<file path="config.mk">
export PLATFORM = ihp-sg13g2
export DESIGN_NAME = uart_rx_core_flat
export DESIGN_NICKNAME = d
export VERILOG_FILES = /design/src/rtl/uart_pkg.sv /design/src/rtl/uart_rx_core_if.sv /design/src/rtl/uart_bit_timer.sv /design/src/rtl/uart_rx_core.sv /design/src/flat_wrapper.sv
export SDC_FILE = /design/constraint.sdc
export NUM_CORES = 1
export LEC_CHECK = 0
export BUFFER_PORTS_ARGS = -buffer_cell sg13g2_buf_2
export CORE_MARGIN = 25
export CORE_UTILIZATION = 53
export DETAILED_ROUTE_END_ITERATION = 8
export GPL_TIMING_DRIVEN = 0
export MAX_ROUTING_LAYER = Metal4
export PLACE_DENSITY_LB_ADDON = 0.05
export SLEW_MARGIN = 20
export SYNTH_ARGS = -nofsm -noshare
export SYNTH_HDL_FRONTEND = slang
export SYNTH_SLANG_ARGS = --single-unit
</file>
<file path="constraint.sdc">
create_clock -name clk -period 1.1 [get_ports clk]
set_input_delay 0.055 -clock clk [delete_from_list [all_inputs] [get_ports clk]]
set_output_delay 0.055 -clock clk [all_outputs]
set_load 0.03 [all_outputs]
</file>
<file path="src/rtl/uart_pkg.sv">
// Shared types and helpers for the UART receiver: FSM state encoding,
// parity mode constants and the bit-timer width helper.
package uart_pkg;

    typedef enum logic [2:0] {
        IDLE,
        START,
        DATA,
        PARITY,
        STOP
    } rx_state_e;

    localparam int PARITY_NONE = 0;
    localparam int PARITY_EVEN = 1;
    localparam int PARITY_ODD  = 2;

    // Width of a down-counter that must hold CLKS_PER_BIT-1.
    function automatic int cnt_width(input int clks_per_bit);
        return (clks_per_bit > 2) ? $clog2(clks_per_bit) : 1;
    endfunction

endpackage

</file>
<file path="src/rtl/uart_rx_core_if.sv">
// Receive-side bundle: serial line in, parallel word plus status strobes out.
// The slave modport is the receiver; the master modport is the line driver / word consumer.
interface uart_rx_core_if #(
    parameter int DATA_BITS = 8
);
    logic                 rx;
    logic [DATA_BITS-1:0] dataout;
    logic                 done;
    logic                 tick;
    logic                 frame_err;
    logic                 parity_err;

    modport master (
        output rx,
        input  dataout,
        input  done,
        input  tick,
        input  frame_err,
        input  parity_err
    );

    modport slave (
        input  rx,
        output dataout,
        output done,
        output tick,
        output frame_err,
        output parity_err
    );
endinterface

</file>
<file path="src/rtl/uart_bit_timer.sv">
// Loadable down-counter pacing the receiver's sample points; expire_o flags
// a zero count and tick_o is a registered strobe for every enabled expiry.
module uart_bit_timer #(
    parameter int WIDTH = 5
) (
    input  logic             clk,
    input  logic             rst,
    input  logic             en_i,
    input  logic             load_i,
    input  logic [WIDTH-1:0] load_val_i,
    output logic             expire_o,
    output logic             tick_o
);

    logic [WIDTH-1:0] count_q, count_d;
    logic             tick_q, tick_d;

    // Counter only reaches zero and waits there; it wraps solely through a reload.
    always_comb begin
        count_d = count_q;
        if (load_i) begin
            count_d = load_val_i;
        end else if (en_i && (count_q != '0)) begin
            count_d = count_q - 1'b1;
        end
        tick_d = en_i && (count_q == '0);
    end

    always_ff @(posedge clk) begin
        if (rst) begin
            count_q <= '0;
            tick_q  <= 1'b0;
        end else begin
            count_q <= count_d;
            tick_q  <= tick_d;
        end
    end

    assign expire_o = (count_q == '0);
    assign tick_o   = tick_q;

endmodule

</file>
<file path="src/rtl/uart_rx_core.sv">
// Parametrised UART receiver (start / DATA_BITS / optional parity / STOP_BITS).
// Define UART_RX_PARITY_EN to build the parity state and parity_err logic.
module uart_rx_core
    import uart_pkg::*;
#(
    parameter int CLKS_PER_BIT = 20,
    parameter int DATA_BITS    = 8,
    parameter int STOP_BITS    = 1,
    parameter int PARITY_MODE  = 0
) (
    input  logic           clk,
    input  logic           rst,
    uart_rx_core_if.slave  bus
);

    localparam int BCNT_W = 4;
    localparam int CNT_W  = cnt_width(CLKS_PER_BIT);
    localparam logic [CNT_W-1:0] HALF_LOAD = CNT_W'(CLKS_PER_BIT / 2 - 1);
    localparam logic [CNT_W-1:0] FULL_LOAD = CNT_W'(CLKS_PER_BIT - 1);

    // Without the parity hardware the mode collapses to "none".
`ifdef UART_RX_PARITY_EN
    localparam int PAR_MODE_EFF = PARITY_MODE;
`else
    localparam int PAR_MODE_EFF = PARITY_MODE * 0;
`endif
    localparam bit PAR_ON = (PAR_MODE_EFF != PARITY_NONE);

    rx_state_e            state_q;
    logic [BCNT_W-1:0]    bit_cnt_q;
    logic [DATA_BITS-1:0] shift_q;
    logic [DATA_BITS-1:0] dataout_q;
    logic                 done_q;
    logic                 frame_err_q;
    logic                 ferr_acc_q;
`ifdef UART_RX_PARITY_EN
    logic                 parity_err_q;
    logic                 perr_acc_q;
`endif

    logic rx_meta_q, rx_sync_q, rx_prev_q;
    logic start_edge;

    always_ff @(posedge clk) begin
        if (rst) begin
            rx_meta_q <= 1'b1;
            rx_sync_q <= 1'b1;
            rx_prev_q <= 1'b1;
        end else begin
            rx_meta_q <= bus.rx;
            rx_sync_q <= rx_meta_q;
            rx_prev_q <= rx_sync_q;
        end
    end

    assign start_edge = rx_prev_q & ~rx_sync_q;

    logic             timer_en;
    logic             timer_load;
    logic             timer_expire;
    logic             timer_tick;
    logic [CNT_W-1:0] timer_load_val;

    // Half a bit from the start edge lands on mid-bit; every later sample is a full bit on.
    always_comb begin
        timer_en       = (state_q != IDLE);
        timer_load     = timer_en ? timer_expire : start_edge;
        timer_load_val = timer_en ? FULL_LOAD : HALF_LOAD;
    end

    uart_bit_timer #(
        .WIDTH (CNT_W)
    ) u_bit_timer (
        .clk        (clk),
        .rst        (rst),
        .en_i       (timer_en),
        .load_i     (timer_load),
        .load_val_i (timer_load_val),
        .expire_o   (timer_expire),
        .tick_o     (timer_tick)
    );

    always_ff @(posedge clk) begin
        if (rst) begin
            state_q      <= IDLE;
            bit_cnt_q    <= '0;
            shift_q      <= '0;
            dataout_q    <= '0;
            done_q       <= 1'b0;
            frame_err_q  <= 1'b0;
            ferr_acc_q   <= 1'b0;
`ifdef UART_RX_PARITY_EN
            parity_err_q <= 1'b0;
            perr_acc_q   <= 1'b0;
`endif
        end else begin
            done_q       <= 1'b0;
            frame_err_q  <= 1'b0;
`ifdef UART_RX_PARITY_EN
            parity_err_q <= 1'b0;
`endif
            case (state_q)
                IDLE: begin
                    if (start_edge) begin
                        state_q    <= START;
                        bit_cnt_q  <= '0;
                        ferr_acc_q <= 1'b0;
`ifdef UART_RX_PARITY_EN
                        perr_acc_q <= 1'b0;
`endif
                    end
                end
                START: begin
                    // A line that is high again at mid-start was a glitch.
                    if (timer_expire) begin
                        state_q <= rx_sync_q ? IDLE : DATA;
                    end
                end
                DATA: begin
                    if (timer_expire) begin
                        shift_q <= {rx_sync_q, shift_q[DATA_BITS-1:1]};
                        if (bit_cnt_q == BCNT_W'(DATA_BITS - 1)) begin
                            bit_cnt_q <= '0;
                            state_q   <= PAR_ON ? PARITY : STOP;
                        end else begin
                            bit_cnt_q <= bit_cnt_q + 1'b1;
                        end
                    end
                end
`ifdef UART_RX_PARITY_EN
                PARITY: begin
                    if (timer_expire) begin
                        perr_acc_q <= (^shift_q) ^ rx_sync_q ^ (PAR_MODE_EFF == PARITY_ODD);
                        state_q    <= STOP;
                    end
                end
`endif
                STOP: begin
                    if (timer_expire) begin
                        if (bit_cnt_q == BCNT_W'(STOP_BITS - 1)) begin
                            done_q       <= 1'b1;
                            dataout_q    <= shift_q;
                            frame_err_q  <= ferr_acc_q | ~rx_sync_q;
`ifdef UART_RX_PARITY_EN
                            parity_err_q <= perr_acc_q;
`endif
                            state_q      <= IDLE;
                        end else begin
                            ferr_acc_q <= ferr_acc_q | ~rx_sync_q;
                            bit_cnt_q  <= bit_cnt_q + 1'b1;
                        end
                    end
                end
                default: state_q <= IDLE;
            endcase
        end
    end

    assign bus.dataout   = dataout_q;
    assign bus.done      = done_q;
    assign bus.tick      = timer_tick;
    assign bus.frame_err = frame_err_q;
`ifdef UART_RX_PARITY_EN
    assign bus.parity_err = parity_err_q;
`else
    assign bus.parity_err = 1'b0;
`endif

endmodule

</file>
<file path="src/flat_wrapper.sv">
// flat-port wrapper written by rule: the top's interface ports become plain ports
module uart_rx_core_flat import uart_pkg::*;
#(
    parameter int CLKS_PER_BIT = 20,
    parameter int DATA_BITS    = 8,
    parameter int STOP_BITS    = 1,
    parameter int PARITY_MODE  = 0
)
  (clk, rst, bus_rx, bus_dataout, bus_done, bus_tick, bus_frame_err, bus_parity_err);
  uart_rx_core_if #(.DATA_BITS(DATA_BITS)) bus_i ();
  input  logic clk;
  input  logic rst;
  input wire logic [$bits(bus_i.rx)-1:0] bus_rx;
  output wire logic [$bits(bus_i.dataout)-1:0] bus_dataout;
  output wire logic [$bits(bus_i.done)-1:0] bus_done;
  output wire logic [$bits(bus_i.tick)-1:0] bus_tick;
  output wire logic [$bits(bus_i.frame_err)-1:0] bus_frame_err;
  output wire logic [$bits(bus_i.parity_err)-1:0] bus_parity_err;
  assign bus_i.rx = bus_rx;
  assign bus_dataout = bus_i.dataout;
  assign bus_done = bus_i.done;
  assign bus_tick = bus_i.tick;
  assign bus_frame_err = bus_i.frame_err;
  assign bus_parity_err = bus_i.parity_err;
  uart_rx_core #(.CLKS_PER_BIT(CLKS_PER_BIT), .DATA_BITS(DATA_BITS), .STOP_BITS(STOP_BITS), .PARITY_MODE(PARITY_MODE)) u_core (.clk(clk), .rst(rst), .bus(bus_i));
endmodule
</file>
==> metrics.csv <==
metric,value,unit
violations in the final reports,negative setup slack,
leakage,119,nW
final std cells w/o fill,288,
first-pass GRT wire length,9.37,mm
clock tree root driver cell,buf_4,
Synth Register Bits,35,
"Hold Vio Cnt, Final",0,
DP Area,0.00361,mm^2
data arrival time of the worst path,1.43,ns
DP Cell Count,236,
violation count after the first detailed-routing iteration,184,
share of the clock period used by the worst path,1.21,
height of the die,128,um
clock skew,0.00817,ns
Rel. slew slack,0.896,
unique cell type count in the Yosys netlist,30,
detail-routed net length per standard cell,22.7,um
area of the core,0.00581,mm^2
later-pin clock latency in the skew report,0.23,ns
slowest stage cell on the critical path,nor4_1,
placer's final routability congestion estimate,0.604,
post-DR vias/cell,5.55,
Mapped Area,0.00318,mm^2
vias in the first global route,1533,
worst path cell trace,"or4_1, buf_8, buf_8, o21ai_1, a221oi_1, nor4_1, a21o_1",
share of Yosys cell area claimed by the top area cell type,0.538,
routed length on Metal4,300,um
first-pass iteration count of the detailed router,4,
Chip Width,128,um
routed vias,1598,
slowest cell delay on critical path,0.25,ns
placed wire-length estimate,3.97,mm
ratio of cells with drive above 1 in the final layout,0.274,
GRT Overall Usage,0.0738,
final routed wirelength across all metal layers,6.54,mm
power density cells,602,mW/mm^2
initial cell density of the core,0.548,
number of antenna violations at the first check in global routing,0,
kind of cell adding the most delay to the critical path,simple AND/OR/NAND/NOR gates,
required time of the critical path,1.20,ns
count of inserted tapcells,0,
largest net degree at the start of global routing,9,
post-CTS clock slew at the launch and capture registers of the worst setup and hold paths,0.04,ns
count of antenna-violating nets left after detailed routing,0,
buffer depth of the longest clock path,2,
sum of routed wire segments on Metal2,3.77,mm
"leading cell types in the layout, fill and taps excluded","buf_1, tiehi, dfrbpq_1",
unrepaired setup endpoints after global routing,yes,
number of cells produced by synthesis,180,
Slew Limit Fails,0,
CTS Buf Count,9,
total die area,0.0163,mm^2
average size of a mapped cell,17.7,um^2
setup slack after placement,-0.219,ns
critical path startpoint,u_core.u_bit_timer.count_q[3]$_SDFFE_PP0P_,
capture instance of the worst register-to-register path,u_core.state_q[2]$_SDFFE_PP0P_,
path category of the worst min-delay check,in2reg,
outcome,"finished, violations left",
input/output buffers,12,
number of buffer and inverter instances along the worst setup path,2,
crit path max fanout,5,
launch point of the worst hold path,rst,
largest cells by area after synthesis,"dfrbpq_1, mux2_1, o21ai_1",
grt ovf,0,
smallest setup slack after layout,-0.232,ns
Final Instance Area,0.00437,mm^2
sink of the worst hold path,u_core.bit_cnt_q[2]$_SDFFE_PP0P_,
number of fill cells,254,
TritonCTS clock tree,done,
Clock Sinks,35,
"area leader, netlist",dfrbpq_1,
net total in the final layout,288,
transition time of the tightest slew-check pin,0.261,ns
number of max-fanout violations in the final report,0,
relative area change from synthesis to final layout,37.2,%
"setup slack, reg-to-reg",-0.23,ns
cell type with the highest occurrence count on the critical path,buf_8,
max frequency,0.751,GHz
kind of critical path,reg2reg,
number of remaining DRC errors,0,
I/O Pins,15,
portion of the post-synthesis area used by sequential elements,0.538,
most frequent standard cell in the layout excluding fill and tap cells,buf_1,
number of H-tree levels,3,
FF-to-FF Start,u_core.u_bit_timer.count_q[3]$_SDFFE_PP0P_,
depth of the worst hold-timing path,4,
number of max-capacitance violations reported,0,
startpoint types,flop,
number of warnings printed during yosys synthesis,1,
final setup violation count,26,
Crit. End Element,flop,
routed length on Metal3,2.47,mm
number of cell instances on the worst register-to-register path,7,
topmost layer with routed signal wires,Metal4,
diode count,0,
Max VDD drop,4.25,mV
minimum period implied by the final worst setup slack,1.33,ns
floorplan row count,20,
[synth_stat cells (all sizes together)]
| library cell | number |
|---|---|
| a21o | 2 |
| a21oi | 16 |
| a221oi | 2 |
| and2 | 4 |
| buf | 12 |
| dfrbpq | 35 |
| inv | 5 |
| mux2 | 10 |
| nand2 | 15 |
| nand2b | 4 |
| nand3 | 4 |
| nand3b | 3 |
| nand4 | 1 |
| nor2 | 9 |
| nor2b | 13 |
| nor3 | 9 |
| nor4 | 8 |
| o21ai | 19 |
| or2 | 3 |
| or3 | 3 |
| or4 | 1 |
| tiehi | 1 |
| tielo | 1 |
[where the power goes]
part | switching, W | total (W) | internal, W
logic | 0.000137 | 0.000265 | 0.000128
clock network | 0.000309 | 0.000622 | 0.000313
registers | 0.00000806 | 0.00174 | 0.00173
[routing by layer]
| layer | up-vias | track usage |
|---|---|---|
| Metal5 | - | - |
| Metal4 | 0 | 0.00175 |
| Metal3 | 52 | 0.0749 |
| Metal2 | 717 | 0.144 |
| Metal1 | 829 | - |
[cell type report]
| cell class | instances | area, um^2 | share of cell area |
|---|---|---|---|
| timing repair buffer | 62 | 640 | 0.147 |
| inverter | 5 | 27.2 | 0.00623 |
| buffer | 10 | 109 | 0.0249 |
| clock buffer | 9 | 131 | 0.0299 |
| tie | 36 | 261 | 0.0598 |
| clock inverter | 5 | 27.2 | 0.00623 |
| sequential | 35 | 1730 | 0.396 |
| multi-input combinational | 126 | 1440 | 0.331 |
[worst register-to-register path: stages, from the launching register on]
cell	delay [ns]
dfrbpq_2	0.19
or4_1	0.23
buf_8	0.10
buf_8	0.08
o21ai_1	0.10
a221oi_1	0.14
nor4_1	0.25
a21o_1	0.13
[cells by family (layout without fill, tap and decap cells)]
group	after synthesis	in the layout	synth area share
multiplexers	10	10	0.0570
buffers and inverters	17	91	0.0473
flip-flops	35	35	0.538
other	2	36	0.00456
AO/OA/AOI/OAI	39	39	0.117
AND/OR/NAND/NOR	77	77	0.236
[worst max-delay path by stage]
| stage | depth (start not counted) | endpoint |
|---|---|---|
| 2_1_floorplan | 7 | u_core.shift_q[1]$_SDFFE_PP0P_ |
| 3_3_place_gp | 7 | u_core.shift_q[4]$_SDFFE_PP0P_ |
| 3_5_place_dp | 6 | u_core.bus.frame_err$_SDFF_PP0_ |
| 4_1_cts | 7 | u_core.shift_q[6]$_SDFFE_PP0P_ |
| 5_1_grt | 7 | u_core.state_q[2]$_SDFFE_PP0P_ |
| 6_report | 7 | u_core.state_q[2]$_SDFFE_PP0P_ |
[sequential cells by signal (all words and copies together), names as in the netlist]
| register | cells |
|---|---|
| u_core.bus.frame_err | 1 |
| u_core.rx_prev_q | 1 |
| u_core.u_bit_timer.count_q | 5 |
| u_core.ferr_acc_q | 1 |
| u_core.u_bit_timer.tick_o | 1 |
| u_core.bit_cnt_q | 4 |
| u_core.bus.done | 1 |
| u_core.rx_meta_q | 1 |
| u_core.bus.dataout | 8 |
| u_core.shift_q | 8 |
| u_core.rx_sync_q | 1 |
| u_core.state_q | 3 |
[metrics by stage]
stage	hold WS [ns]	power (W)	utilization	TNS [ns]
floorplan	0.160	0.00187	-	0
global placement	0.222	0.00189	0.610	-1.23
detailed placement	0.224	0.00191	0.622	-3.55
CTS	0.0655	0.00257	0.699	-1.81
global route	0.0455	0.00273	0.753	-4.63
finish	0.0753	0.00263	0.753	-2.69
[what timing repair did]
item,in CTS,in global routing
setup buffers,14,26
endpoints found under the setup margin,30,28
hold buffers,1,0
hold endpoints to repair,1,0
pin swaps,8,29
gates resized for setup,26,31
Power figures use the tool's default switching activity.
